<file path="src/rtl/pipe_pkg.sv">
// Shared constants and the stage-command enum used by the pipeline registers.
package pipe_pkg;

  localparam int                EXC_W        = 5;
  localparam logic [EXC_W-1:0]  EXC_NONE     = 5'd0;
  localparam logic              CTRL_NOP     = '0;  // replicated to the control width; all-zero decodes as NOP
  localparam logic [31:0]       DEF_RESET_PC = 32'h0000_3000;
  localparam logic [31:0]       DEF_FLUSH_PC = 32'h0000_4180;

  typedef enum logic [2:0] {
    CMD_RESET,
    CMD_FLUSH,
    CMD_HOLD,
    CMD_BUBBLE,
    CMD_LOAD
  } stage_cmd_e;

endpackage

</file>
<file path="src/rtl/pipe_sat_cnt.sv">
// Saturating up-counter with synchronous clear; clear wins over increment.
module pipe_sat_cnt #(
  parameter int W = 32
) (
  input  logic         clk,
  input  logic         clear,
  input  logic         inc,
  output logic [W-1:0] count
);

  always_ff @(posedge clk) begin
    if (clear) begin
      count <= '0;
    end else if (inc && (count != '1)) begin
      count <= count + W'(1);
    end
  end

endmodule

</file>
<file path="src/rtl/pipe_stage_reg.sv">
// Inter-stage pipeline register with hold, bubble, flush and Tnew ageing.
// Optional perf counters are enabled by defining PIPE_STAGE_REG_PERF_EN.
module pipe_stage_reg
  import pipe_pkg::*;
#(
  parameter int          DATA_W   = 128,
  parameter int          CTRL_W   = 32,
  parameter int          TNEW_W   = 2,
  parameter int          DEC_TNEW = 1,
  parameter logic [31:0] FLUSH_PC = DEF_FLUSH_PC,
  parameter logic [31:0] RESET_PC = DEF_RESET_PC
) (
  input  logic              clk,
  input  logic              reset,
  input  logic              stall_i,
  input  logic              bubble_i,
  input  logic              flush_i,
  input  logic              valid_i,
  input  logic [DATA_W-1:0] data_i,
  input  logic [CTRL_W-1:0] ctrl_i,
  input  logic [31:0]       pc_i,
  input  logic              bd_i,
  input  logic [EXC_W-1:0]  exc_i,
  input  logic [TNEW_W-1:0] tnew_i,
  output logic              valid_o,
  output logic [DATA_W-1:0] data_o,
  output logic [CTRL_W-1:0] ctrl_o,
  output logic [31:0]       pc_o,
  output logic              bd_o,
  output logic [EXC_W-1:0]  exc_o,
  output logic [TNEW_W-1:0] tnew_o,
  output logic [31:0]       bubble_cnt_o,
  output logic [31:0]       stall_cnt_o
);

  localparam logic [TNEW_W-1:0] TNEW_ONE = TNEW_W'(1);

  stage_cmd_e        cmd;
  logic [TNEW_W-1:0] tnew_load;

  // One priority decode drives every field so they can never disagree.
  always_comb begin
    cmd = CMD_LOAD;
    if (reset) begin
      cmd = CMD_RESET;
    end else if (flush_i) begin
      cmd = CMD_FLUSH;
    end else if (stall_i) begin
      cmd = CMD_HOLD;
    end else if (bubble_i) begin
      cmd = CMD_BUBBLE;
    end
  end

  always_comb begin
    tnew_load = tnew_i;
    if ((DEC_TNEW != 0) && (tnew_i != '0)) begin
      tnew_load = tnew_i - TNEW_ONE;
    end
  end

  always_ff @(posedge clk) begin
    case (cmd)
      CMD_RESET: begin
        valid_o <= 1'b0;
        data_o  <= '0;
        ctrl_o  <= {CTRL_W{CTRL_NOP}};
        pc_o    <= RESET_PC;
        bd_o    <= 1'b0;
        exc_o   <= EXC_NONE;
        tnew_o  <= '0;
      end
      CMD_FLUSH: begin
        valid_o <= 1'b0;
        data_o  <= '0;
        ctrl_o  <= {CTRL_W{CTRL_NOP}};
        pc_o    <= FLUSH_PC;
        bd_o    <= 1'b0;
        exc_o   <= EXC_NONE;
        tnew_o  <= '0;
      end
      CMD_HOLD: begin
      end
      // PC and BD survive a bubble so a later exception still reports a precise EPC.
      CMD_BUBBLE: begin
        valid_o <= 1'b0;
        data_o  <= '0;
        ctrl_o  <= {CTRL_W{CTRL_NOP}};
        pc_o    <= pc_i;
        bd_o    <= bd_i;
        exc_o   <= EXC_NONE;
        tnew_o  <= '0;
      end
      default: begin
        valid_o <= valid_i;
        data_o  <= data_i;
        ctrl_o  <= ctrl_i;
        pc_o    <= pc_i;
        bd_o    <= bd_i;
        exc_o   <= exc_i;
        tnew_o  <= tnew_load;
      end
    endcase
  end

`ifdef PIPE_STAGE_REG_PERF_EN
  pipe_sat_cnt #(.W(32)) u_bubble_cnt (
    .clk   (clk),
    .clear (reset),
    .inc   (cmd == CMD_BUBBLE),
    .count (bubble_cnt_o)
  );

  pipe_sat_cnt #(.W(32)) u_stall_cnt (
    .clk   (clk),
    .clear (reset),
    .inc   (cmd == CMD_HOLD),
    .count (stall_cnt_o)
  );
`else
  assign bubble_cnt_o = 32'd0;
  assign stall_cnt_o  = 32'd0;
`endif

endmodule

</file>
<file path="config.mk">
export PLATFORM = ihp-sg13g2
export DESIGN_NAME = pipe_stage_reg
export DESIGN_NICKNAME = d
export VERILOG_FILES = /design/src/rtl/pipe_pkg.sv /design/src/rtl/pipe_sat_cnt.sv /design/src/rtl/pipe_stage_reg.sv
export SDC_FILE = /design/constraint.sdc
export NUM_CORES = 1
export LEC_CHECK = 0
export ABC_AREA = 1
export BUFFER_PORTS_ARGS = -buffer_cell sg13g2_buf_2
export CAP_MARGIN = 25
export CORE_MARGIN = 22
export CORE_UTILIZATION = 40
export DETAILED_ROUTE_END_ITERATION = 8
export GPL_TIMING_DRIVEN = 1
export PLACE_DENSITY = 0.73
export SLEW_MARGIN = 20
export SYNTH_ARGS = -nofsm -noshare
export SYNTH_HDL_FRONTEND = slang
export SYNTH_SLANG_ARGS = --single-unit
</file>
<file path="constraint.sdc">
create_clock -name clk -period 0.8 [get_ports clk]
set_input_delay 0.04 -clock clk [delete_from_list [all_inputs] [get_ports clk]]
set_output_delay 0.04 -clock clk [all_outputs]
set_load 0.02 [all_outputs]
</file>
---- After elaboration in Yosys (flattened, before gate mapping) ----
Index checks and enable logic that the tools add are counted.
storage, ports and cells
  register bits ........................... 201
  output and inout port bits .............. 265
operators by class
  $add $sub $neg .......................... 1
  equal/unequal tests ..................... 3
  multiplexer cells ....................... 12
  reductions and logical operators ........ 4
operators by type and width
  kind                                                                   count
  128-bit case mux with 2 select lines                                   1
  32-bit case mux with 3 select lines                                    1
  32-bit case mux with 2 select lines                                    1
  3-bit two-way mux                                                      4
  5-bit case mux with 2 select lines                                     1
  3-bit by 2-bit equality test with 1-bit output, second input constant  2
  1-bit case mux with 2 select lines                                     2
  2-bit case mux with 2 select lines                                     1
  3-bit by 1-bit equality test with 1-bit output, second input constant  1
  3-bit zero test                                                        1
  3-bit OR reduction                                                     1
  2-bit two-way mux                                                      1
  2-bit nonzero test                                                     1
  2-bit OR reduction                                                     1
  2-bit by 1-bit subtractor with 2-bit output, second input constant     1

---- Longest topological paths before layout ----
  depth in word-level cells ............... 7
  depth in mapped cells ................... 10

---- Least setup slack after synthesis ----
OpenSTA, ideal clock, no wires.
  path kind ............................... input-to-reg
  from .................................... in reset
  to ...................................... reg pc_o[14]
  setup time .............................. 0.128 ns
  data arrival time ....................... 0.620 ns
  data required time ...................... 0.672 ns
  path slack .............................. 0.053 ns
  cell stages on the path ................. 10
  path buffers ............................ 5
  cells stage by stage .................... buf_8 nor2_2 nand2_1 buf_4 inv_2 buf_8 buf_16 buf_8 nand2_1 o21ai_1
between the ends
  word-level cells in the longest chain between the ends .. 3
  elaborated cells between the ends (all ways) .. 5
RTL lines
  item                                                                    RTL line              text
  from (decl)                                                             pipe_stage_reg.sv:14  input logic reset,
  3-bit two-way mux *                                                     pipe_stage_reg.sv:44  if (reset) begin
  3-bit by 2-bit equality test with 1-bit output (tied with other cells)  pipe_stage_reg.sv:63  case (cmd)
  32-bit case mux with 3 select lines                                     pipe_stage_reg.sv:63
  to (signal assigned)                                                    pipe_stage_reg.sv:89  pc_o <= pc_i;
  to (signal assigned)                                                    pipe_stage_reg.sv:98  pc_o <= pc_i;
  to (decl)                                                               pipe_stage_reg.sv:28  output logic [31:0] pc_o,
Every way passes the cells marked *; elsewhere a longest branch is shown, timed or not.
A chain may end at the register's enable or synchronous reset.

---- Worst setup path in the final report ----
  from .................................... in flush_i
  to ...................................... reg data_o[88]
between the ends
  word-level cells in the longest chain between the ends .. 5
  elaborated cells between the ends (all ways) .. 8
RTL lines
  item                                                                    RTL line              text
  from (decl)                                                             pipe_stage_reg.sv:17  input logic flush_i,
  3-bit two-way mux *                                                     pipe_stage_reg.sv:46  end else if (flush_i) begin
  3-bit two-way mux *                                                     pipe_stage_reg.sv:44
  3-bit by 2-bit equality test with 1-bit output (tied with other cells)  pipe_stage_reg.sv:63
  3-bit OR reduction (no source line)                                     --
  128-bit case mux with 2 select lines                                    pipe_stage_reg.sv:63
  to (signal assigned)                                                    pipe_stage_reg.sv:96  data_o <= data_i;
  to (decl)                                                               pipe_stage_reg.sv:26  output logic [DATA_W-1:0] data_o,
Marked as above.

==> qor.csv <==
stage,metric,value,unit
place,cell area after placement,22600,µm²
yosys,synthesized area divided by synthesized cell count,17.0,µm²
floorplanning,chip width,245,µm
cts,Num CTS Buffers,31,
setup_path,startpoint kind of the worst setup timing path,primary input,
global_route,GR Metal3 Demand/Resource,16.6,%
yosys,number of warnings issued by yosys,1,
flow_run,max-capacitance violation count,0,
cts,setup bufs post-CTS,0,
sta,Slew @ Worst Pin,0.194,ns
sta,Max Transition Viols Final,0,
pwr,peak ir drop on the vdd network,20.0,mV
global_route,GRT Metal4 Usage,1.18,%
global_route,largest net degree at the start of global routing,9,
setup_path,launch point of the worst path,flush_i,
floorplanning,Tapcell Cnt,0,
cts,CTS H-tree depth,2,
sta,fmax,1400,MHz
yosys,leading cell types by total area after synthesis,"sg13g2_dfrbpq_1 61%, sg13g2_nand2_1 15%, sg13g2_nand3_1 9.4%",
floorplanning,vertical extent of the die,245,µm
yosys,fraction of post-synthesis cell area in the top cell type by area,61.0,%
sta,final critical path time including I/O delays and setup,0.714,ns
cells_and_area,most used cells in the layout excluding fill and tap cells,"421 x sg13g2_buf_2, 341 x sg13g2_nand2_1, 201 x sg13g2_dfrbpq_1, 201 x sg13g2_tiehi, 201 x sg13g2_dlygate4sd3_1",
place,Post-Place Setup Slack,-0.159,ns
cts,Num Clock Sinks,201,
floorplanning,die footprint,59900,µm²
floorplanning,Starting Density,40.9,%
sta,setup slack after layout,0.0857,ns
sta,worst clock skew,0,ns
cells_and_area,design area,27300,µm²
cts,maximum clock insertion buffer count,3,
place,I/O Buffers,406,
cells_and_area,Total Nets Final,2056,
setup_path,Arrival @ worst endpoint,0.89,ns
detailed_routing,1st-iter DRT viols,837,
cells_and_area,"commonest non-fill, non-tap cell in the layout",sg13g2_buf_2,
pwr,Tot Pwr,0.0253,W
detailed_routing,ratio of routed vias to standard cells,5.24,
sta,sum of negative setup slack,0,ns
sta,pins over their fanout limit,0,
setup_path,CP endpoint kind,flop,
setup_path,worst endpoint required time,0.97,ns
global_route,total track usage,12.1,%
cells_and_area,area growth from synthesis to final layout,69.4,%
status,status,"complete, no violations",
sta,Finish-stage setup viols,0,
place,routability-driven placement congestion ratio,0.633,
sta,RSZ-0062 raised after global routing,false,
yosys,Seq cells post-synth,201,
floorplanning,Rows,52,
yosys,"Primary FF master, synth",sg13g2_dfrbpq_1,
global_route,most heavily used metal layer in global routing,Metal2,
sta,worst hold slack,0.0651,ns
detailed_routing,antenna violation net count after detailed routing,0,
min_path,start point of the worst min-delay path,flush_i,
global_route,"Remaining Overflow, GRT",0,
cells_and_area,share of cells above drive strength 1,28.7,%
setup_path,worst r2r src,pc_o[26]$_SDFFCE_PP0N_,
detailed_routing,length of the first detailed-routing pass in iterations,5,
place,final HPWL from detailed placement,38800,µm
detailed_routing,routed via count,9707,
detailed_routing,wire length per cell after detailed routing,30.7,µm
pwr,static leakage,1050,nW
floorplanning,core box area,39400,µm²
detailed_routing,count of unresolved DRC violations after routing,0,
pwr,Pwr per Cell Area,926,nW/µm²
min_path,Min-Delay Path Class,primary input to flop,
sta,normalized max-slew margin,92.3,%
floorplanning,Ports,471,
global_route,global-route wire length before repair,81900,µm
cells_and_area,number of antenna repair diodes,0,
yosys,Netlist Area Pre-Place,16100,µm²
cts,worst skew pair latency,0.29,ns
yosys,number of distinct library cells after synthesis,18,
global_route,antenna violations before repair,0,
cts,Worst-path clk slew,0.03,ns
setup_path,Crit Path Max Fanout,8,
sta,final hold vios,0,
cts,cell chosen for the clock root,sg13g2_buf_8,
yosys,dominant cell type by area after synthesis,sg13g2_dfrbpq_1,
global_route,Metal2 Use GR,32.4,%
sta,post-route clock period utilization,89.3,%
setup_path,category of the critical setup timing path,primary input to flop,
detailed_routing,total wirelength of the detailed-routed design,56800,µm
yosys,share of the yosys chip area belonging to registers,61.0,%
cts,CTS tree,done,
yosys,number of instances in the synthesized netlist,947,
global_route,via count of the first global-routing pass,10000,
[layer usage]
metal / wire length (µm) / part of all wire (%)
Metal4: 3330 / 5.9
Metal5: 33 / 0.058
Metal3: 22000 / 39
Metal2: 31400 / 55
[kinds of logic after synthesis]
logic type | count (synthesis) | synth area share (%)
AOI/OAI and AO/OA | 66 | 3.71
and+or+nand+nor | 513 | 25.0
other | 2 | 0.0900
DFF | 201 | 61.0
buffers and inverters | 165 | 10.1
[final timing paths]
path	to	slack [ns]	cells past startpoint
worst max-delay path	data_o[88]$_SDFFCE_PP0N_	0.09	7
worst min-delay path	pc_o[14]$_DFFE_PN_	0.07	4
worst max register to register	pc_o[26]$_SDFFCE_PP0N_	0.29	2
worst min register to register	data_o[32]$_SDFFCE_PP0N_	0.29	2
[area by class of cell]
cell class,instances,area [µm²]
clock buffers,34,1430
clock inverters,1,5.44
fillers,1664,12100
inverters,33,183
multi-input cells,579,4630
flip-flops and latches,201,9850
tie cells,265,1920
repair buffers,739,9290
[worst max-delay path: stages]
cell and delay [ns]:
sg13g2_buf_2 0.08, sg13g2_nor3_1 0.18, sg13g2_buf_4 0.18, sg13g2_buf_1 0.10, sg13g2_buf_2 0.13, sg13g2_nand3_1 0.09, sg13g2_nand2_1 0.08
[cells in the mapped netlist, types with 2 or more instances]
| cell | instances |
|---|---|
| sg13g2_nand2_1 | 341 |
| sg13g2_buf_8 | 25 |
| sg13g2_a21oi_1 | 33 |
| sg13g2_buf_4 | 2 |
| sg13g2_inv_2 | 2 |
| sg13g2_buf_2 | 18 |
| sg13g2_o21ai_1 | 33 |
| sg13g2_buf_1 | 86 |
| sg13g2_dfrbpq_1 | 201 |
| sg13g2_inv_1 | 31 |
| sg13g2_nand3_1 | 168 |
[state kept, by name (all words and copies together), names as in the netlist]
register  cells
bd_o          1
ctrl_o       32
data_o      128
exc_o         5
pc_o         32
tnew_o        2
valid_o       1
[through the flow]
stage,utilization (%),instances
after floorplan,-,1210
after global placement,57.3,1616
after detailed placement,57.3,1616
after CTS,69.3,1852
after global routing,69.3,1852
final,69.3,1852
[power breakdown]
part | switching, W | internal (W) | total, W
Sequential | 0.0000931 | 0.0139 | 0.0140
Combinational | 0.00118 | 0.00132 | 0.00250
Clock | 0.00307 | 0.00570 | 0.00877
Total | 0.00435 | 0.0209 | 0.0253
[what timing repair did]
item	CTS	global route
gates resized for setup	0	0
setup endpoints to repair	0	0
hold endpoints to repair	201	0
hold buffers	201	0
Power figures use the tool's default switching activity.
